This design was run with a modified .lib file in place of the original IHP SG13G2 PDK's. Gate delays, capacitances and power were changed (see the excerpt below), so these are not the results of the original IHP SG13G2. The PDK's .lef, .gds and wire RC files are unchanged.

### config.mk
export PLATFORM = ihp-sg13g2
export DESIGN_NAME = bip_debug_unit
export DESIGN_NICKNAME = d
export VERILOG_FILES = /design/src/rtl/bip_debug_unit.sv
export SDC_FILE = /design/constraint.sdc
export NUM_CORES = 1
export LEC_CHECK = 0
export ABC_AREA = 1
export CAP_MARGIN = 20
export CORE_UTILIZATION = 35
export CTS_CLUSTER_DIAMETER = 80
export CTS_CLUSTER_SIZE = 6
export DETAILED_ROUTE_END_ITERATION = 12
export DONT_BUFFER_PORTS = 1
export LIB_FILES = /design/modified/sg13g2_stdcell_typ_1p20V_25C.lib
export PLACE_DENSITY_LB_ADDON = 0.12
export RECOVER_POWER = 25
export SETUP_SLACK_MARGIN = 0.2
export SLEW_MARGIN = 20
export SYNTH_ARGS = -nofsm -noshare
export SYNTH_HDL_FRONTEND = slang
export SYNTH_SLANG_ARGS = --single-unit
### constraint.sdc
create_clock -name i_clk -period 1.4 [get_ports i_clk]
set_input_delay 0 -clock i_clk [delete_from_list [all_inputs] [get_ports i_clk]]
set_output_delay 0 -clock i_clk [all_outputs]
set_load 0.005 [all_outputs]
### src/rtl/bip_debug_unit.sv
// bip_debug_unit: UART-driven loader and run/step sequencer for the BIP core.
// Decodes 'L' (load program), 'R' (free run until halt) and 'S' (single step)
// command bytes, owns the instruction-memory write port and the core clock
// enable, and returns a byte report over the UART transmitter after each
// command: 'K' after a load, {PC, ACC, cycle count} after a run or step.
module bip_debug_unit #(
  parameter int NB_BITS       = 16,
  parameter int INS_MEM_DEPTH = 2048,
  localparam int NB_ADDR      = $clog2(INS_MEM_DEPTH)
) (
  input  logic               i_clk,
  input  logic               i_rst,
  input  logic [7:0]         i_rx_data,
  input  logic               i_rx_valid,
  input  logic               i_tx_done,
  input  logic               i_halt,
  input  logic [NB_ADDR-1:0] i_pc,
  input  logic [NB_BITS-1:0] i_acc,
  output logic [7:0]         o_tx_data,
  output logic               o_tx_start,
  output logic               o_cpu_en,
  output logic               o_cpu_rst,
  output logic               o_prog_we,
  output logic [NB_ADDR-1:0] o_prog_addr,
  output logic [NB_BITS-1:0] o_prog_data,
  output logic               o_busy
);

  localparam logic [7:0] CMD_LOAD = 8'h4C;
  localparam logic [7:0] CMD_RUN  = 8'h52;
  localparam logic [7:0] CMD_STEP = 8'h53;
  localparam logic [7:0] RPT_OK   = 8'h4B;
  localparam logic [NB_ADDR-1:0] LAST_ADDR = NB_ADDR'(INS_MEM_DEPTH - 1);

  typedef enum logic [2:0] {
    IDLE, LOAD_HI, LOAD_LO, WRITE, RUN, STEP, SEND, WAIT_TX
  } state_t;

  state_t              state_q, state_d;
  logic [NB_ADDR-1:0]  addr_q;
  logic [NB_BITS-1:0]  word_q;
  logic [15:0]         count_q;
  logic [2:0]          idx_q;
  logic [2:0]          last_q;
  logic [7:0]          rpt_q [0:5];

  logic                cpu_en;
  logic                cpu_rst;
  logic                prog_we;
  logic                tx_start;
  logic                load_done;
  logic                last_byte;
  logic                snap_en;
  logic [15:0]         count_step;
  logic [15:0]         snap_cnt;
  logic [15:0]         pc16;

  // Cycle counter increment that sticks at all-ones instead of wrapping.
  function automatic logic [15:0] sat_inc(input logic [15:0] v);
    return (v == 16'hFFFF) ? v : v + 16'd1;
  endfunction

  assign load_done  = (word_q == '0) || (addr_q == LAST_ADDR);
  assign last_byte  = (idx_q == last_q);
  assign count_step = cpu_en ? sat_inc(count_q) : count_q;
  assign snap_en    = ((state_q == RUN) && i_halt) || (state_q == STEP);
  assign snap_cnt   = (state_q == STEP) ? count_step : count_q;
  assign pc16       = 16'(i_pc);

  // State register.
  always_ff @(posedge i_clk) begin
    if (i_rst) state_q <= IDLE;
    else       state_q <= state_d;
  end

  // Next-state decode and per-state control strobes.
  always_comb begin
    state_d  = state_q;
    cpu_en   = 1'b0;
    cpu_rst  = 1'b0;
    prog_we  = 1'b0;
    tx_start = 1'b0;
    case (state_q)
      IDLE: begin
        if (i_rx_valid) begin
          if (i_rx_data == CMD_LOAD)      state_d = LOAD_HI;
          else if (i_rx_data == CMD_RUN)  state_d = RUN;
          else if (i_rx_data == CMD_STEP) state_d = STEP;
        end
      end
      LOAD_HI: begin
        cpu_rst = 1'b1;
        if (i_rx_valid) state_d = LOAD_LO;
      end
      LOAD_LO: begin
        cpu_rst = 1'b1;
        if (i_rx_valid) state_d = WRITE;
      end
      WRITE: begin
        cpu_rst = 1'b1;
        prog_we = 1'b1;
        state_d = load_done ? SEND : LOAD_HI;
      end
      RUN: begin
        cpu_en = ~i_halt;
        if (i_halt) state_d = SEND;
      end
      STEP: begin
        cpu_en  = ~i_halt;
        state_d = SEND;
      end
      SEND: begin
        tx_start = 1'b1;
        state_d  = WAIT_TX;
      end
      WAIT_TX: begin
        if (i_tx_done) state_d = last_byte ? IDLE : SEND;
      end
      default: state_d = IDLE;
    endcase
  end

  // Load address/word, cycle counter and report buffer bookkeeping.
  always_ff @(posedge i_clk) begin
    if (i_rst) begin
      addr_q  <= '0;
      word_q  <= '0;
      count_q <= '0;
      idx_q   <= '0;
      last_q  <= '0;
      for (int i = 0; i < 6; i++) rpt_q[i] <= '0;
    end else begin
      case (state_q)
        IDLE: begin
          if (i_rx_valid) begin
            if (i_rx_data == CMD_LOAD) begin
              addr_q  <= '0;
              count_q <= '0;
            end else if (i_rx_data == CMD_RUN) begin
              count_q <= '0;
            end
          end
        end
        LOAD_HI: if (i_rx_valid) word_q[15:8] <= i_rx_data;
        LOAD_LO: if (i_rx_valid) word_q[7:0]  <= i_rx_data;
        WRITE: begin
          // Hold at the last word rather than wrap onto address 0.
          if (addr_q != LAST_ADDR) addr_q <= addr_q + NB_ADDR'(1);
          if (load_done) begin
            rpt_q[0] <= RPT_OK;
            idx_q    <= '0;
            last_q   <= '0;
          end
        end
        RUN:     if (cpu_en) count_q <= sat_inc(count_q);
        STEP:    count_q <= count_step;
        WAIT_TX: if (i_tx_done && !last_byte) idx_q <= idx_q + 3'd1;
        default: ;
      endcase
      // Report snapshot is taken on the edge that enters SEND, so a step
      // reports the PC/ACC the core held while the step was enabled.
      if (snap_en) begin
        rpt_q[0] <= pc16[15:8];
        rpt_q[1] <= pc16[7:0];
        rpt_q[2] <= i_acc[15:8];
        rpt_q[3] <= i_acc[7:0];
        rpt_q[4] <= snap_cnt[15:8];
        rpt_q[5] <= snap_cnt[7:0];
        idx_q    <= '0;
        last_q   <= 3'd5;
      end
    end
  end

  assign o_tx_data   = rpt_q[idx_q];
  assign o_tx_start  = tx_start;
  assign o_cpu_en    = cpu_en;
  assign o_cpu_rst   = cpu_rst;
  assign o_prog_we   = prog_we;
  assign o_prog_addr = addr_q;
  assign o_prog_data = word_q;
  assign o_busy      = (state_q != IDLE);

endmodule

### ihp-sg13g2_excerpts/config.mk
# From ihp-sg13g2/config.mk (excerpt)
# The design's config.mk overrides what is set with ?=.
export DONT_USE_CELLS += \
sg13g2_lgcp_1 \
sg13g2_sighold \
sg13g2_slgcp_1 \
sg13g2_dfrbp_2
export MIN_ROUTING_LAYER    ?= Metal2
export MAX_ROUTING_LAYER    ?= Metal5
### ihp-sg13g2_excerpts/tech.lef
# From ihp-sg13g2/lef/sg13g2_tech.lef (excerpt)
LAYER Metal1
  TYPE ROUTING ;
  DIRECTION HORIZONTAL ;
  PITCH 0.42 ;
  WIDTH 0.16 ;
END Metal1
LAYER Metal2
  TYPE ROUTING ;
  DIRECTION VERTICAL ;
  PITCH 0.48 ;
  WIDTH 0.20 ;
END Metal2
LAYER Metal3
  TYPE ROUTING ;
  DIRECTION HORIZONTAL ;
  PITCH 0.42 ;
  WIDTH 0.20 ;
END Metal3
LAYER Metal4
  TYPE ROUTING ;
  DIRECTION VERTICAL ;
  PITCH 0.48 ;
  WIDTH 0.20 ;
END Metal4
LAYER Metal5
  TYPE ROUTING ;
  DIRECTION HORIZONTAL ;
  PITCH 0.42 ;
  WIDTH 0.20 ;
END Metal5
# From ihp-sg13g2/lef/sg13g2_stdcell.lef (excerpt)
SITE CoreSite
  CLASS CORE ;
  SIZE 0.48 BY 3.78 ;
END CoreSite
### ihp-sg13g2_excerpts/setRC.tcl
# From ihp-sg13g2/setRC.tcl (excerpt)
# kohm/um and pF/um, for estimates until the routed wires are extracted.
set_layer_rc -layer Metal2 -resistance 2.53519E-03 -capacitance 1.69121E-04
set_layer_rc -layer Metal3 -resistance 1.54329E-03 -capacitance 1.82832E-04
set_layer_rc -layer Metal4 -resistance 6.31424E-04 -capacitance 1.66454E-04
set_layer_rc -layer Metal5 -resistance 6.84051E-04 -capacitance 8.57431E-05
set_wire_rc -signal -resistance 2.07259E-03 -capacitance 1.73072E-04
set_wire_rc -clock -resistance 2.48603E-03 -capacitance 1.44812E-04
### ihp-sg13g2_excerpts/modified/cells.lib
/* modified .lib (not the original values) */
/* An excerpt, not the whole library; the values are the modified ones that the flow read. Cells:
   for some kinds of gate, the type with the most total area after synthesis (run 1). It also covers
   part of the worst setup path after synthesis (run 1). Some of that path's arcs have their delay
   table, with only the index points near the path's slews and loads. Where several tables fit an
   arc's edges, the slowest sets its delay; tables that set no delay on this path are left out.
   Further tables are examples, with their first few index points only. Other cells, attributes and
   tables are omitted. */
/* /design/modified/sg13g2_stdcell_typ_1p20V_25C.lib (modified) */
library (sg13g2_stdcell_typ_1p20V_25C) {
  delay_model : table_lookup;
  capacitive_load_unit (1,pf);
  leakage_power_unit : "1pW";
  time_unit : "1ns";
  voltage_unit : "1V";
  nom_voltage : 1.2;
  power_lut_template (POWER_7x7ds1) {
    variable_1 : input_transition_time;
    variable_2 : total_output_net_capacitance;
  }
  lu_table_template (TIMING_DELAY_7x7ds1) {
    variable_1 : input_net_transition;
    variable_2 : total_output_net_capacitance;
  }
  power_lut_template (passive_POWER_7x1ds1) {
    variable_1 : input_transition_time;
  }
  cell (sg13g2_a21o_1) {
    area : 12.7008;
    pin (X) {
      direction : "output";
      function : "((A1*A2)+B1)";
      timing () {
        related_pin : "A2";
        timing_sense : positive_unate;
        timing_type : combinational;
        when : "!B1";
        cell_fall (TIMING_DELAY_7x7ds1) {
          index_1 ("0.0186, 0.0966");
          index_2 ("0.001, 0.0234");
          values ( \
            "0.0935143, 0.153481", \
            "0.122578, 0.183156" \
          );
        }
      }
    }
    pin (A1) {
      direction : "input";
      capacitance : 0.00266323;
    }
    pin (A2) {
      direction : "input";
      capacitance : 0.00275119;
    }
    pin (B1) {
      direction : "input";
      capacitance : 0.002579;
    }
  }
  cell (sg13g2_a21oi_1) {
    area : 9.072;
    cell_leakage_power : 52.6594;
    pin (Y) {
      direction : "output";
      function : "!((A1*A2)+B1)";
    }
    pin (A1) {
      direction : "input";
      capacitance : 0.00295364;
    }
    pin (A2) {
      direction : "input";
      capacitance : 0.0029885;
    }
    pin (B1) {
      direction : "input";
      capacitance : 0.00282072;
    }
  }
  cell (sg13g2_and3_1) {
    area : 12.7008;
    cell_leakage_power : 54.2649;
    pin (X) {
      direction : "output";
      function : "(A*B*C)";
      timing () {
        related_pin : "A";
        timing_sense : positive_unate;
        timing_type : combinational;
        cell_rise (TIMING_DELAY_7x7ds1) {
          index_1 ("0.0186, 0.0966, 0.174");
          index_2 ("0.001, 0.0234, 0.039");
          values ( \
            "0.0674253, 0.124131, 0.157103", \
            "0.091275, 0.148363, 0.181552", \
            "0.108637, 0.166877, 0.200081" \
          );
        }
      }
    }
    pin (A) {
      direction : "input";
      capacitance : 0.00190179;
    }
    pin (B) {
      direction : "input";
      capacitance : 0.00188581;
    }
    pin (C) {
      direction : "input";
      capacitance : 0.00189186;
    }
  }
  cell (sg13g2_buf_1) {
    area : 7.2576;
    cell_leakage_power : 56.2617;
    pin (X) {
      direction : "output";
      function : "A";
    }
    pin (A) {
      direction : "input";
      capacitance : 0.00174281;
    }
  }
  cell (sg13g2_buf_8) {
    area : 23.5872;
    pin (X) {
      direction : "output";
      function : "A";
      timing () {
        related_pin : "A";
        timing_sense : positive_unate;
        timing_type : combinational;
        cell_rise (TIMING_DELAY_7x7ds1) {
          index_1 ("0.0186, 0.0966, 0.174");
          index_2 ("0.001, 0.1872");
          values ( \
            "0.0419028, 0.0965332", \
            "0.0702589, 0.125771", \
            "0.088707, 0.145692" \
          );
        }
      }
    }
    pin (A) {
      direction : "input";
      capacitance : 0.00659565;
    }
  }
  cell (sg13g2_dfrbpq_1) {
    area : 48.9888;
    cell_leakage_power : 321.625;
    pin (Q) {
      direction : "output";
      function : "IQ";
      timing () {
        related_pin : "CLK";
        timing_sense : non_unate;
        timing_type : rising_edge;
        cell_rise (TIMING_DELAY_7x7ds1) {
          index_1 ("0.0186, 0.0966");
          index_2 ("0.001, 0.0234");
          values ( \
            "0.137555, 0.194969", \
            "0.170617, 0.228538" \
          );
        }
      }
    }
    pin (CLK) {
      direction : "input";
      capacitance : 0.00279738;
      internal_power () {
        rise_power (passive_POWER_7x1ds1) {
          index_1 ("0.0186, 0.0966");
          values ( \
            "0.00640714, 0.00618309" \
          );
        }
      }
    }
    pin (D) {
      direction : "input";
      capacitance : 0.00143382;
    }
    pin (RESET_B) {
      direction : "input";
      capacitance : 0.00513753;
    }
    ff (IQ,IQN) {
      clear : "RESET_B'";
      clocked_on : "CLK";
      next_state : "D";
    }
  }
  cell (sg13g2_inv_1) {
    area : 5.4432;
    cell_leakage_power : 23.9412;
    pin (Y) {
      direction : "output";
      function : "!(A)";
    }
    pin (A) {
      direction : "input";
      capacitance : 0.00295347;
    }
  }
  cell (sg13g2_inv_2) {
    area : 7.2576;
    pin (Y) {
      direction : "output";
      function : "!(A)";
      timing () {
        related_pin : "A";
        timing_sense : negative_unate;
        timing_type : combinational;
        cell_fall (TIMING_DELAY_7x7ds1) {
          index_1 ("0.0186, 0.0966");
          index_2 ("0.001, 0.0468");
          values ( \
            "0.0119389, 0.0494502", \
            "0.0236105, 0.0809018" \
          );
        }
      }
    }
    pin (A) {
      direction : "input";
      capacitance : 0.00584513;
    }
  }
  cell (sg13g2_nand2_1) {
    area : 7.2576;
    cell_leakage_power : 32.4982;
    pin (Y) {
      direction : "output";
      function : "!(A*B)";
      internal_power () {
        related_pin : "B";
        rise_power (POWER_7x7ds1) {
          index_1 ("0.0186, 0.0966, 0.174");
          index_2 ("0.001, 0.0234");
          values ( \
            "0.00189897, 0.0020426", \
            "0.00175046, 0.00191008", \
            "0.00186371, 0.00185004" \
          );
        }
      }
    }
    pin (A) {
      direction : "input";
      capacitance : 0.00236646;
    }
    pin (B) {
      direction : "input";
      capacitance : 0.00244206;
    }
  }
  cell (sg13g2_nand2_2) {
    area : 10.8864;
    pin (Y) {
      direction : "output";
      function : "!(A*B)";
      timing () {
        related_pin : "A";
        timing_sense : negative_unate;
        timing_type : combinational;
        cell_fall (TIMING_DELAY_7x7ds1) {
          index_1 ("0.0186, 0.0966, 0.174");
          index_2 ("0.001, 0.0468");
          values ( \
            "0.0294245, 0.136196", \
            "0.0515841, 0.180078", \
            "0.064087, 0.218194" \
          );
        }
      }
    }
    pin (A) {
      direction : "input";
      capacitance : 0.00458513;
    }
    pin (B) {
      direction : "input";
      capacitance : 0.00468477;
    }
  }
  cell (sg13g2_nor2_1) {
    area : 7.2576;
    cell_leakage_power : 52.2418;
    pin (Y) {
      direction : "output";
      function : "!(A+B)";
    }
    pin (A) {
      direction : "input";
      capacitance : 0.00276702;
    }
    pin (B) {
      direction : "input";
      capacitance : 0.00265634;
    }
  }
  cell (sg13g2_nor3_2) {
    area : 16.3296;
    pin (Y) {
      direction : "output";
      function : "!(A+B+C)";
      timing () {
        related_pin : "A";
        timing_sense : negative_unate;
        timing_type : combinational;
        cell_rise (TIMING_DELAY_7x7ds1) {
          index_1 ("0.0186, 0.0966, 0.174");
          index_2 ("0.001, 0.0468, 0.078");
          values ( \
            "0.0893701, 0.351377, 0.527141", \
            "0.12146, 0.386395, 0.562796", \
            "0.140512, 0.414218, 0.59067" \
          );
        }
      }
    }
    pin (A) {
      direction : "input";
      capacitance : 0.00524132;
    }
    pin (B) {
      direction : "input";
      capacitance : 0.00523414;
    }
    pin (C) {
      direction : "input";
      capacitance : 0.00507038;
    }
  }
  cell (sg13g2_o21ai_1) {
    area : 9.072;
    cell_leakage_power : 88.648;
    pin (Y) {
      direction : "output";
      function : "!((A1+A2)*B1)";
      timing () {
        related_pin : "A1";
        timing_sense : negative_unate;
        timing_type : combinational;
        cell_rise (TIMING_DELAY_7x7ds1) {
          index_1 ("0.0186, 0.0966");
          index_2 ("0.001, 0.0234");
          values ( \
            "0.0842203, 0.28177", \
            "0.120139, 0.3226" \
          );
        }
      }
      internal_power () {
        related_pin : "B1";
        rise_power (POWER_7x7ds1) {
          index_1 ("0.0186, 0.0966");
          index_2 ("0.001, 0.0234, 0.039");
          values ( \
            "0.00144996, 0.00188966, 0.00188313", \
            "0.00131865, 0.00168758, 0.00172094" \
          );
        }
      }
    }
    pin (A1) {
      direction : "input";
      capacitance : 0.0023938;
    }
    pin (A2) {
      direction : "input";
      capacitance : 0.00237183;
    }
    pin (B1) {
      direction : "input";
      capacitance : 0.00227884;
    }
  }
  cell (sg13g2_or2_1) {
    area : 9.072;
    cell_leakage_power : 75.8307;
    pin (X) {
      direction : "output";
      function : "(A+B)";
      timing () {
        related_pin : "A";
        timing_sense : positive_unate;
        timing_type : combinational;
        cell_rise (TIMING_DELAY_7x7ds1) {
          index_1 ("0.0186, 0.0966, 0.174");
          index_2 ("0.001, 0.0234");
          values ( \
            "0.054112, 0.117447", \
            "0.0897892, 0.153627", \
            "0.112797, 0.177469" \
          );
        }
      }
    }
    pin (A) {
      direction : "input";
      capacitance : 0.00244406;
    }
    pin (B) {
      direction : "input";
      capacitance : 0.00227415;
    }
  }
  cell (sg13g2_tiehi) {
    area : 7.2576;
    cell_leakage_power : 25.5491;
    pin (L_HI) {
      direction : "output";
      function : "1";
    }
  }
  cell (sg13g2_xnor2_1) {
    area : 14.5152;
    cell_leakage_power : 74.0115;
    pin (Y) {
      direction : "output";
      function : "!(A^B)";
      timing () {
        related_pin : "A";
        timing_sense : non_unate;
        timing_type : combinational;
        cell_rise (TIMING_DELAY_7x7ds1) {
          index_1 ("0.0186, 0.0966, 0.174");
          index_2 ("0.001, 0.0234, 0.039");
          values ( \
            "0.0685391, 0.234883, 0.348197", \
            "0.103242, 0.275415, 0.389188", \
            "0.124799, 0.310422, 0.425178" \
          );
        }
      }
    }
    pin (A) {
      direction : "input";
      capacitance : 0.00494718;
    }
    pin (B) {
      direction : "input";
      capacitance : 0.00447771;
    }
  }
}
(results with the modified .lib)
Word level (Yosys, flattened, before mapping) --
Memory sizes are Yosys's and may differ from the RTL's. A register that Yosys moved wholly into a read port is not among the register bits. Cells that the tools add are included.
Operators by class: muxes and demuxes 50, div/mod/pow operators 0, reduce and logical (&&, ||, !) cells 23, bitwise gates (word level) 8, eq/ne operators 25, magnitude comparators 0, shift operators 0, multiply operators 0, add/sub/neg operators 3
Operators with widths (number):
- two-way mux 16 bit | 6
- two-way mux 8 bit | 7
- two-way mux 3 bit | 17
- two-way mux 11 bit | 3
- one-hot mux 16 bit (2 select lines) | 1
- equality test 8 x 7 -> 1 bit (second input constant) | 3
- one-hot mux 3 bit (8 select lines) | 1
- one-hot mux 11 bit (2 select lines) | 1
- != test 2 bit (second input constant) | 9
- adder 16 x 1 -> 16 bit (second input constant) | 1
- equality test 16 bit (second input constant) | 1
- zero test 16 bit | 1
- two-way mux 1 bit | 13
- equality test 3 bit (second input constant) | 4
- adder 11 x 1 -> 11 bit (second input constant) | 1
- equality test 11 bit (second input constant) | 1
- != test 11 bit (second input constant) | 1
- nonzero test 2 bit | 5
- OR 1 bit | 7
- equality test 3 x 2 -> 1 bit (second input constant) | 2
- one-hot mux 3 bit (2 select lines) | 1
- AND reduction 2 bit | 3
- AND reduction 3 bit | 2
- AND reduction 6 bit | 1
- 14 further kinds | 17
Storage, ports and cells: logic and storage cells 117, bits in registers 51, RAM bits 48, memories kept 1, memory bits (read-only) 0, latch bits 0, output and inout bits 40, input port bits 40
Memory list:
- rpt_q | words 6, width 8, rd ports 1, clocked after Yosys merged registers in 1, wr ports 6, RTL line 45 | logic [7:0] rpt_q [0:5];

Longest topological paths before layout --
Gate-level depths: netlist (run 1).
depth in word-level cells 8, gate-level depth with buffers 14, depth with buffers taken out 12

Worst setup path after synthesis (run 1) --
Ideal clock, no wire load.
path kind reg-to-reg, from reg state_q[2], to reg count_q[11], arrival 1.134 ns, required time 1.291 ns, cell stages (with the launch flop) 14, setup time 0.109 ns, path slack 0.158 ns, buffers on the path 2, cell sequence dfrbpq_1 -> buf_8 -> inv_2 -> nor2_2 -> nand2_2 -> nor3_2 -> nand2_2 -> nor2b_2 -> nand2_2 -> inv_2 -> nand2_2 -> buf_4 -> a21o_1 -> a21oi_1
Between the ends: longest elaborated chain between the ends 5, elaborated cells between the ends (all ways) 11, those cells by class 4 x eq/ne; 3 x mux; 4 x reduce/logical
RTL lines:
- start, declared | RTL line 39 | state_t state_q, state_d;
- start signal, assigned | RTL line 73 | else state_q <= state_d;
- equality test 3 bit | RTL line 83, 133
- OR reduction 2 bit (no line)
- two-way mux 1 bit
- two-way mux 16 bit
- one-hot mux 16 bit (2 select lines) | RTL line 133 | case (state_q)
- end signal, assigned | RTL line 155 | RUN: if (cpu_en) count_q <= sat_inc(count_q);
- end signal, assigned | RTL line 156 | STEP: count_q <= count_step;
- end, declared | RTL line 42 | logic [15:0] count_q;
Parallel ways exist; a longest one is shown, timed or not. A chain may end at the register's enable or synchronous reset.

Cells and area after synthesis (run 1), for the excerpt's cell types --
Instances and area:
- dfrbpq_1 | number 97, total area 4751.9 sq um
- nand2_1 | number 130, total area 943.5 sq um
- o21ai_1 | number 100, total area 907.2 sq um
- a21oi_1 | number 75, total area 680.4 sq um
- inv_1 | number 96, total area 522.5 sq um
- buf_1 | number 37, total area 268.5 sq um
- nor2_1 | number 37, total area 268.5 sq um
- xnor2_1 | number 9, total area 130.6 sq um
- a21o_1 | number 7, total area 88.9 sq um
- and3_1 | number 6, total area 76.2 sq um
- nand2_2 | number 4, total area 43.5 sq um
- buf_8 | number 1, total area 23.6 sq um
- nor3_2 | number 1, total area 16.3 sq um
- inv_2 | number 2, total area 14.5 sq um
- or2_1 | number 1, total area 9.1 sq um
- tiehi | number 1, total area 7.3 sq um
- other types (12) | number 76, total area 747.3 sq um
- all cells | number 680, total area 9499.9 sq um

Cell delays on the worst setup path before layout (run 1) --
Ideal clock, no wire load.
Launch: path kind reg-to-reg, launch clock arrival 0.0000 ns
Arcs:
- dfrbpq_1 | arc CLK -> Q, transitions rise -> rise, input slew 0.0000 ns, fanout 1, load 0.0067 pF, arc delay 0.1443 ns
- buf_8 | arc A -> X, transitions rise -> rise, input slew 0.0344 ns, fanout 8, load 0.0243 pF, arc delay 0.0545 ns
- inv_2 | arc A -> Y, transitions rise -> fall, input slew 0.0197 ns, fanout 3, load 0.0105 pF, arc delay 0.0200 ns
- nor2_2 | arc B -> Y, transitions fall -> rise, input slew 0.0154 ns, fanout 5, load 0.0143 pF, arc delay 0.0902 ns
- nand2_2 | arc A -> Y, transitions rise -> fall, input slew 0.0997 ns, fanout 6, load 0.0189 pF, arc delay 0.1028 ns
- nor3_2 | arc A -> Y, transitions fall -> rise, input slew 0.0838 ns, fanout 3, load 0.0119 pF, arc delay 0.1791 ns
- nand2_2 | arc A -> Y, transitions rise -> fall, input slew 0.1638 ns, fanout 2, load 0.0079 pF, arc delay 0.0852 ns
- nor2b_2 | arc A -> Y, transitions fall -> rise, input slew 0.0635 ns, fanout 2, load 0.0070 pF, arc delay 0.0790 ns
- nand2_2 | arc A -> Y, transitions rise -> fall, input slew 0.0704 ns, fanout 2, load 0.0087 pF, arc delay 0.0645 ns
- inv_2 | arc A -> Y, transitions fall -> rise, input slew 0.0498 ns, fanout 3, load 0.0100 pF, arc delay 0.0271 ns
- nand2_2 | arc A -> Y, transitions rise -> fall, input slew 0.0230 ns, fanout 6, load 0.0150 pF, arc delay 0.0636 ns
- buf_4 | arc A -> X, transitions fall -> fall, input slew 0.0615 ns, fanout 10, load 0.0231 pF, arc delay 0.0739 ns
- a21o_1 | arc A2 -> X, transitions fall -> fall, input slew 0.0253 ns, fanout 1, load 0.0030 pF, arc delay 0.1013 ns
- a21oi_1 | arc A1 -> Y, transitions fall -> rise, input slew 0.0259 ns, fanout 1, load 0.0014 pF, arc delay 0.0482 ns
At the end point: arrival 1.1336 ns, required time 1.2914 ns, path slack 0.1578 ns

(results with the modified .lib)
==> qor.yml, run 1 <==
syn_area_um2: 9500
die_w_um: 200
fillers: 1621
hpwlAfterDp_um: 15800
antenna_cells: 0
grt_usage_pct: 7.12
fin_ws_ns: 0.124
grt_start_max_net_pins: 29
wl_metal4_um: 548
r2r_slack_ns: 0.12
gp_congestion: 0.515
ant_nets: 0
final-hold-violation-count: 0
drv_cap: 0
leakagePower_nw: 428
start_util_pct: 35.6
fin_crit_ns: 1.28
drtIter0Drc: 183
worst_slew_pin_slew_ns: 0.239
fin_crit_sh_pct: 91.2
end_kind: "flop"
finClkSkew_ns: 0.00184
yosysSeqAreaShare_pct: 50.0
status: "finished, violations left"
io_pins: 80
hp-start: "i_rst"
insertion_delay_ns: 0.19
drive_above_1_share_pct: 15.4
synthCells: 680
ctsLongestPathBuffers: 2
p_total_mw: 6.78
vias: 4990
syn_to_final_growth_pct: 34.0
first_pass_iters: 4
tns_ns: 0
cp.required_ns: 1.48
hold-path-endpoint: "last_q[0]"
ys_seq_elements: 97
htreeDepth: 4
regToRegStartpoint: "count_q[4]"
wl_per_cell_um: 23.3
synth_top_area_share_pct: 50.0
synth_most_common_cell: "nand2_1"
numCtsBuffers: 17
core_area_um2: 26700
metal2_length_um: 11200
reg2regPathDepth: 11
maxSlewHeadroom_pct: 90.5
drv_slew: 0
p_per_area_nw_per_um2: 532
utilization_pct: 47.7
dp_cells: 804
drc: 0
grt_pass1_vias: 5074
ys_warn_count: 3
cp-startpoint: "count_q[4]"
grt_pass1_wl_um: 32500
setup_viol: 0
rsz0062_at_grt: "true"
timing.fmax_ghz: 0.784
rr_endpoint: "rpt_q[5][4]"
drv_fanout: 1
antenna_found_initial: 0
crit_type: "flop to flop"
whs_path_depth: 3
routed_wl_um: 21400
dp_slack_ns: 0.0515
start_kind: "flop"
tritoncts: "built"
synth_ff_type: "dfrbpq_1"
synth.largest_area_cell: "dfrbpq_1"
violations: "max-fanout violations"
vdd_drop_max_mv: 26.7
io_buffers: 0
dieArea_um2: 39900
fp.dieH_um: 200
clkTransAtPathRegs_ns: 0.02
root_buffer: "buf_8"
hold_path.class: "input pin to flop"
synthTopCellsByCount: "nand2_1, o21ai_1, dfrbpq_1"
path_max_fanout: 5
placementRows: 43
gr-total-overflow: 0
synthDistinctLibCells: 28
metal3_length_um: 9690
routed_via_density: 5.41
taps: 0
syn_area_per_cell_um2: 14.0
arrival_ns: 1.36
synth.area.top_cells: "dfrbpq_1, nand2_1, o21ai_1"
fin_cells: 922
nNetsFinal: 949
cts.sinks: 97
==> stage by stage <==
stage	instance area, um2	hold WS [ns]
2_1_floorplan	10200	0.103
3_3_place_gp	10400	0.0742
3_5_place_dp	10400	0.0891
4_1_cts	12100	0.0436
5_1_grt	12700	0.0219
6_report	12700	0.00958
==> flip-flops by register name, indices dropped and copies added (netlist names), named ones only <==
signal,cells
idx_q,3
last_q,1
count_q,16
rpt_q,44
state_q,3
o_prog_addr,11
o_prog_data,16
==> worst max-delay path by stage <==
stage	endpoint	slack, ns	cells after the start
floorplan	count_q[11]	0.19	10
global placement	count_q[6]	0.07	11
detailed placement	rpt_q[5][3]	0.05	11
CTS	rpt_q[5][5]	0.13	13
global route	rpt_q[5][1]	0.005	12
finish	rpt_q[5][4]	0.12	11
==> final cells by class <==
cell class	count	area [um2]	share of cell area (%)
Multi-Input combinational cell	445	4250	33.4
Clock buffer	17	749	5.88
Sequential cell	97	4760	37.4
Timing Repair Buffer	153	1640	12.9
Clock inverter	15	81.6	0.641
Inverter	98	550	4.32
Tie cell	97	704	5.53
==> layer usage <==
metal / GRT usage [%] / vias up / share of wire [%]
Metal2: 16.8 / 2257 / 52
Metal4: 0.189 / 0 / 2.6
Metal3: 12.0 / 78 / 45
Metal1: - / 2655 / -
Metal5: 0 / - / 0
==> cell families after synthesis <==
logic type / share of synthesized area, %
simple gates: 21.2
flops: 50.0
other cells: 0.0764
buf+inv: 8.88
compound gates: 18.4
xor+xnor: 1.38
==> what timing repair did <==
action / 4_1_cts / 5_1_grt
setup endpoints to repair: 69 / 85
resized for setup: 34 / 95
gates cloned: 0 / 0
setup buffers: 16 / 30
endpoints found under the hold margin: 70 / 0
hold buffers: 36 / 0
pin swaps: 19 / 54
==> where the power goes <==
| group | switching, mW | internal, mW | total (mW) |
|---|---|---|---|
| clock | 0.809 | 1.92 | 2.73 |
| combinational | 0.928 | 0.626 | 1.55 |
| sequential | 0.112 | 2.38 | 2.50 |
==> cells in the final DEF (no fill, tap or decap), drive strengths merged, types with 9 or more instances in the layout <==
master       count
nor2            38
a21oi           75
dfrbpq          97
nand2          134
buf            134
dlygate4sd3     36
xnor2            9
tiehi           97
nor3             9
nand3           24
o21ai          100
nand2b          15
inv            113
==> worst max-delay path, stage by stage, from the launching register on <==
cell and delay [ns]:
dfrbpq_1 0.20, nand3_1 0.14, nor3_2 0.16, nand2_2 0.09
nor2b_2 0.08, nand2_2 0.07, inv_2 0.02, nand2_2 0.07
buf_2 0.08, nand2_2 0.03, o21ai_1 0.15, nand2_1 0.07
Power figures use the tool's default switching activity.
==> inputs of run 2 (changes only) <==
--- a/config.mk
+++ b/config.mk
@@ -6,12 +6,12 @@
 export NUM_CORES = 1
 export LEC_CHECK = 0
 export ABC_AREA = 1
+export BUFFER_PORTS_ARGS = -buffer_cell sg13g2_buf_4
 export CAP_MARGIN = 20
 export CORE_UTILIZATION = 35
 export CTS_CLUSTER_DIAMETER = 80
 export CTS_CLUSTER_SIZE = 6
 export DETAILED_ROUTE_END_ITERATION = 12
-export DONT_BUFFER_PORTS = 1
 export LIB_FILES = /design/modified/sg13g2_stdcell_typ_1p20V_25C.lib
 export PLACE_DENSITY_LB_ADDON = 0.12
 export RECOVER_POWER = 25
(results with the modified .lib)
==> run 2 against run 1 <==
The run still ends with max-fanout violations unresolved. Sequential power about the same. Design area rose by 9.3%. Clock-buffer cell count is the same. Worst setup slack worse by 0.087 ns. Sequential cell count is the same. Die area stayed put. Combinational power grew 16%. Clock power is essentially flat. Critical path type unchanged. Highest routed layer unchanged.
==> qor.yml, run 2 (synthesis results as in run 1) <==
cp_slowest_cell: "dfrbpq_1"
tritoncts: "built"
antenna_found_initial: 0  # unchanged
ant_nets: 0  # unchanged
swShare_pct: 27.0  # -0.27 points
cts.sinks: 97  # unchanged
maxSlewHeadroom_pct: 91.0  # +0.51 points
tns_ns: 0  # unchanged
critical-path-max-stage-delay_ns: 0.20  # about the same
timing.fmax_ghz: 0.733  # -6.4%
routed_wl_um: 22300  # +3.9%
worst_path_dominant_cell_family: "simple AND/OR/NAND/NOR gates"
top_layer_used: "Metal4"
htreeDepth: 4  # unchanged
vias: 5373  # +7.7%
fin_crit_ns: 1.36  # +0.0874 ns
hpwlAfterDp_um: 16000  # +1.2%
violations: "max-fanout violations"
reg2regPathDepth: 11  # unchanged
clkTransAtPathRegs_ns: 0.02  # about the same
status: "finished, violations left"
metal2_length_um: 11700  # +4.6%
finClkSkew_ns: 0.00360  # +0.00176 ns
core_area_um2: 26700  # unchanged
arrival_ns: 1.44  # +0.08 ns
dieArea_um2: 39900  # unchanged
largest_register_ffs: 44  # unchanged
routed_via_density: 5.27  # -2.7%
drv_slew: 0  # unchanged
gr-total-overflow: 0  # unchanged
gp_congestion: 0.523  # +1.4%
worst_hold_slack_ns: 0.0169  # +0.00731 ns
multi_input_area_um2: 4270  # +0.47%
ctsLongestPathBuffers: 2  # unchanged
syn_to_final_growth_pct: 46.5
start_util_pct: 35.6  # unchanged
leakagePower_nw: 401  # -6.2%
vdd_drop_max_mv: 12.4  # -53%
grt_usage_pct: 7.25  # +0.12 points
drv_fanout: 1  # unchanged
final-hold-violation-count: 0  # unchanged
drive_above_1_share_pct: 20.2  # +4.8 points
grt_pass1_wl_um: 33300  # +2.3%
fillers: 1580  # -2.5%
setup_viol: 0  # unchanged
cp.depth: 11  # unchanged
p_int_mw: 5.12  # +3.9%
wl_per_cell_um: 21.9  # -6.1%
fin_cells: 1020  # +11%
grt_start_max_net_pins: 17  # -41%
drtIter0Drc: 274  # +50%
whs_path_depth: 3  # unchanged
largest_register: "rpt_q"
io_buffers: 79  # +79
antenna_cells: 0  # unchanged
wl_metal4_um: 778  # +42%
pwr-share-clk_pct: 39.1  # -1.2 points
drc: 0  # unchanged
worst_path_most_repeated_cell: "nand2_2"
power.share.sequential_pct: 35.2  # -1.6 points
end_kind: "flop"
fin_crit_sh_pct: 97.4  # +6.2 points
hold_path.class: "input pin to flop"
worst_slew_pin_slew_ns: 0.226  # -0.0127 ns
path_max_fanout: 5  # unchanged
numCtsBuffers: 17  # unchanged
rsz0062_at_grt: "true"
utilization_pct: 52.2  # +4.4 points
nNetsFinal: 1047  # +10%
cp.required_ns: 1.48  # about the same
fp.dieH_um: 200  # unchanged
p_comb_share_pct: 25.7  # +2.8 points
layout_commonest_cell: "buf_1"
insertion_delay_ns: 0.19  # about the same
p_per_area_nw_per_um2: 504  # -5.3%
layout_common_cells: "buf_1, inv_1, o21ai_1"
metal3_length_um: 9780  # +0.98%
power.switching_mw: 1.89  # +2.5%
first_pass_iters: 4  # unchanged
placementRows: 43  # unchanged
drv_cap: 0  # unchanged
taps: 0  # unchanged
seqCellArea_um2: 4770  # about the same
die_w_um: 200  # unchanged
io_pins: 80  # unchanged
root_buffer: "buf_8"
dp_cells: 877  # +9.1%
grt_pass1_vias: 5363  # +5.7%
path_cells: "nand3_1 -> nor3_2 -> nand2_2 -> nor2b_2 -> nand2_2 -> inv_2 -> nand2_2 -> buf_2 -> buf_8 -> a21o_1 -> a21oi_2"
crit_type: "flop to flop"
start_kind: "flop"
critPathBufInv: 3  # +1
==> run 2: metal layers <==
metal   up-vias  GRT usage (%)
Metal1     2853              -
Metal2     2382           17.9
Metal3      138           11.6
Metal4        0         0.0890
Metal5        -              0
==> run 2: layout make-up <==
class,instances,area share [%]
Clock buffer,17,5.38
Clock inverter,15,0.587
Inverter,98,4.03
Multi-Input combinational cell,445,30.7
Sequential cell,97,34.2
Tie cell,97,5.06
Timing Repair Buffer,251,20.0
==> run 2: stage by stage <==
stage	area, um2	worst slack, ns	total power, mW
finish	13900	0.0364	7.02
detailed placement	11500	0.0498	3.86
CTS	13200	0.153	6.79
global route	13900	-0.0558	7.40
floorplan	10200	0.193	3.22
global placement	11500	0.0820	3.85
==> run 2: worst min-delay path, cell delays in order <==
cell,delay (ns)
buf_4,0.05
o21ai_1,0.10
a21oi_1,0.03
==> run 2: what timing repair did <==
action	4_1_cts	5_1_grt
gates resized for setup	48	92
setup buffers	34	51
endpoints found under the hold margin	27	0
hold buffers	26	0
setup endpoints to repair	74	86
pin swaps	23	44
==> run 2: path summary, 6_finish.rpt <==
path                         from               to  slack [ns]
setup reg to reg       count_q[6]      count_q[10]        0.04
hold / removal       i_rx_data[6]  o_prog_data[14]        0.02
setup / recovery       count_q[6]      count_q[10]        0.04
hold reg to reg   o_prog_data[14]  o_prog_data[14]        0.25
==> run 2: power by group through the flow <==
stage	combinational (mW)	sequential, mW	clock, mW
floorplan	0.765	2.45	0
global placement	1.37	2.49	0
detailed placement	1.37	2.49	0
CTS	1.52	2.48	2.79
global route	2.02	2.49	2.90
finish	1.80	2.47	2.74
==> inputs of run 3 (changes only) <==
--- a/config.mk
+++ b/config.mk
@@ -8,6 +8,8 @@
 export ABC_AREA = 1
 export BUFFER_PORTS_ARGS = -buffer_cell sg13g2_buf_4
 export CAP_MARGIN = 20
+export CELL_PAD_IN_SITES_DETAIL_PLACEMENT = 1
+export CELL_PAD_IN_SITES_GLOBAL_PLACEMENT = 1
 export CORE_UTILIZATION = 35
 export CTS_CLUSTER_DIAMETER = 80
 export CTS_CLUSTER_SIZE = 6
@@ -16,7 +18,6 @@
 export PLACE_DENSITY_LB_ADDON = 0.12
 export RECOVER_POWER = 25
 export SETUP_SLACK_MARGIN = 0.2
-export SLEW_MARGIN = 20
 export SYNTH_ARGS = -nofsm -noshare
 export SYNTH_HDL_FRONTEND = slang
 export SYNTH_SLANG_ARGS = --single-unit
(results with the modified .lib)
==> run 3 against run 2 <==
The flow still finishes with violations (max-fanout violations). Hold slack worse by 0.00053 ns. Highest routed layer is now Metal5. Worst setup slack worse by 0.0072 ns. Clock power about the same. Critical path depth up 2. Final cell count down 1.9%. Critical path type unchanged. Fmax down 0.53%.
==> qor.yml, run 3 (synthesis results as in run 1) <==
status: "finished, violations left"
violations: "max-fanout violations"
ant_nets: 0  # unchanged
arrival_ns: 1.45  # about the same
io_pins: 80  # unchanged
htreeDepth: 4  # unchanged
vdd_drop_max_mv: 14.1  # +14%
numCtsBuffers: 17  # unchanged
taps: 0  # unchanged
drv_slew: 0  # unchanged
worst_hold_slack_ns: 0.0164  # -0.000535 ns
fillers: 1894  # +20%
final-hold-violation-count: 0  # unchanged
worst_path_dominant_cell_family: "simple AND/OR/NAND/NOR gates"
leakagePower_nw: 365  # -9.0%
routed_via_density: 5.19  # -1.5%
root_buffer: "buf_8"
fin_crit_sh_pct: 97.9  # +0.52 points
finClkSkew_ns: 0.00973  # +0.00612 ns
die_w_um: 200  # unchanged
hpwlAfterDp_um: 17700  # +10%
drc: 0  # unchanged
cp_slowest_cell: "nor3_2"
timing.fmax_ghz: 0.729  # -0.53%
layout_commonest_cell: "inv_1"
ctsLongestPathBuffers: 2  # unchanged
grt_start_max_net_pins: 17  # unchanged
drive_above_1_share_pct: 19.2  # -1.0 points
p_total_mw: 6.96  # -0.88%
p_per_area_nw_per_um2: 507  # +0.52%
dieArea_um2: 39900  # unchanged
drv_cap: 0  # unchanged
antenna_cells: 0  # unchanged
worst_slew_pin_slew_ns: 0.238  # +0.0125 ns
drv_fanout: 1  # unchanged
fp.dieH_um: 200  # unchanged
cp.required_ns: 1.48  # about the same
grt_pass1_vias: 5672  # +5.8%
crit_type: "flop to flop"
rsz0062_at_grt: "true"
critical-path-max-stage-delay_ns: 0.18  # -0.02 ns
maxSlewHeadroom_pct: 90.5  # -0.50 points
antenna_found_initial: 0  # unchanged
grt_usage_pct: 7.86  # +0.61 points
largest_register: "rpt_q"
fin_crit_ns: 1.37  # +0.00722 ns
routed_wl_um: 23700  # +6.1%
setup_viol: 0  # unchanged
gr-total-overflow: 0  # unchanged
path_max_fanout: 5  # unchanged
layout_common_cells: "inv_1, buf_1, o21ai_1"
end_kind: "flop"
largest_register_ffs: 44  # unchanged
worst_path_most_repeated_cell: "nand2_2"
wl_per_cell_um: 23.6  # +8.1%
syn_to_final_growth_pct: 44.5
core_area_um2: 26700  # unchanged
nNetsFinal: 1028  # -1.8%
hold_path.class: "input pin to flop"
drtIter0Drc: 201  # -27%
gp_congestion: 0.547  # +4.6%
io_buffers: 79  # unchanged
clkTransAtPathRegs_ns: 0.02  # about the same
path_cells: "nor2_2 -> nand2_2 -> nor3_2 -> nand2_2 -> nor2b_2 -> nand2_2 -> inv_2 -> nand2_2 -> buf_2 -> buf_1 -> nand2_2 -> nor2_2 -> o21ai_1"
placementRows: 43  # unchanged
critPathBufInv: 3  # unchanged
tritoncts: "built"
cts.sinks: 97  # unchanged
insertion_delay_ns: 0.20  # about the same
vias: 5196  # -3.3%
start_util_pct: 35.6  # unchanged
first_pass_iters: 6  # +2
grt_pass1_wl_um: 36200  # +8.7%
start_kind: "flop"
## run 3: changes by cell type in the layout (fill, tap and decap cells not counted), moves of 2 or more
cell     before  now
nand2_2      44   38
buf_2        17   19
nor4_1        5    2
inv_1       102  107
a21oi_1      53   58
inv_4         2    0
inv_2         9    6
buf_1       120  102
nand2_1      90   96
a21oi_2      22   17
nor4_2        2    5
## run 3: power breakdown
group          total (mW)  internal (mW)  switching [mW]
Sequential           2.48           2.38          0.0989
Clock                2.75           1.92           0.826
Combinational        1.73          0.749           0.979
## run 3: area by class of cell
class                           instances  area, um2  area share, %
Inverter                               98        544           3.97
Tie cell                               97        704           5.13
Multi-Input combinational cell        445       4260           31.0
Sequential cell                        97       4760           34.7
Timing Repair Buffer                  232       2620           19.1
Clock buffer                           17        749           5.46
Clock inverter                         15       81.6          0.595
## run 3: stage by stage
stage	setup WS, ns	util (%)	instance area [um2]	std cells	setup TNS [ns]
2_1_floorplan	0.193	-	10200	776	0
3_3_place_gp	0.0544	43.2	11500	884	0
3_5_place_dp	0.00735	43.2	11500	884	0
4_1_cts	0.108	49.1	13100	959	0
5_1_grt	-0.0553	51.4	13700	1001	-0.609
6_report	0.0291	51.4	13700	1001	0
## run 3: final timing paths
path | from | to | slack (ns) | cells after the start
max reg2reg | state_q[1] | rpt_q[5][3] | 0.03 | 13
max | state_q[1] | rpt_q[5][3] | 0.03 | 13
min reg2reg | rpt_q[0][3] | rpt_q[0][3] | 0.25 | 2
min | i_rst | state_q[0] | 0.02 | 4
## run 3: timing repair
item / 4_1_cts / 5_1_grt
setup buffers: 18 / 42
hold buffers: 25 / 0
setup endpoints to repair: 83 / 87
gates resized for setup: 43 / 80
pin swaps: 17 / 43
hold endpoints to repair: 25 / 0
## run 3: worst register-to-register path: cells and delay by family, from the launching register on
family	cells	stage delay, ns
and+or+nand+nor	9	0.84
DFF	1	0.17
buffers and inverters	3	0.17
AOI/OAI and AO/OA	1	0.09
## run 3: per-layer routing
metal   up-vias  routed length, um  global-route usage (%)
Metal5        -                  2                       0
Metal4        2                352                  0.0445
Metal3       63              10100                    12.4
Metal2     2306              13200                    19.8
Metal1     2825                  -                       -
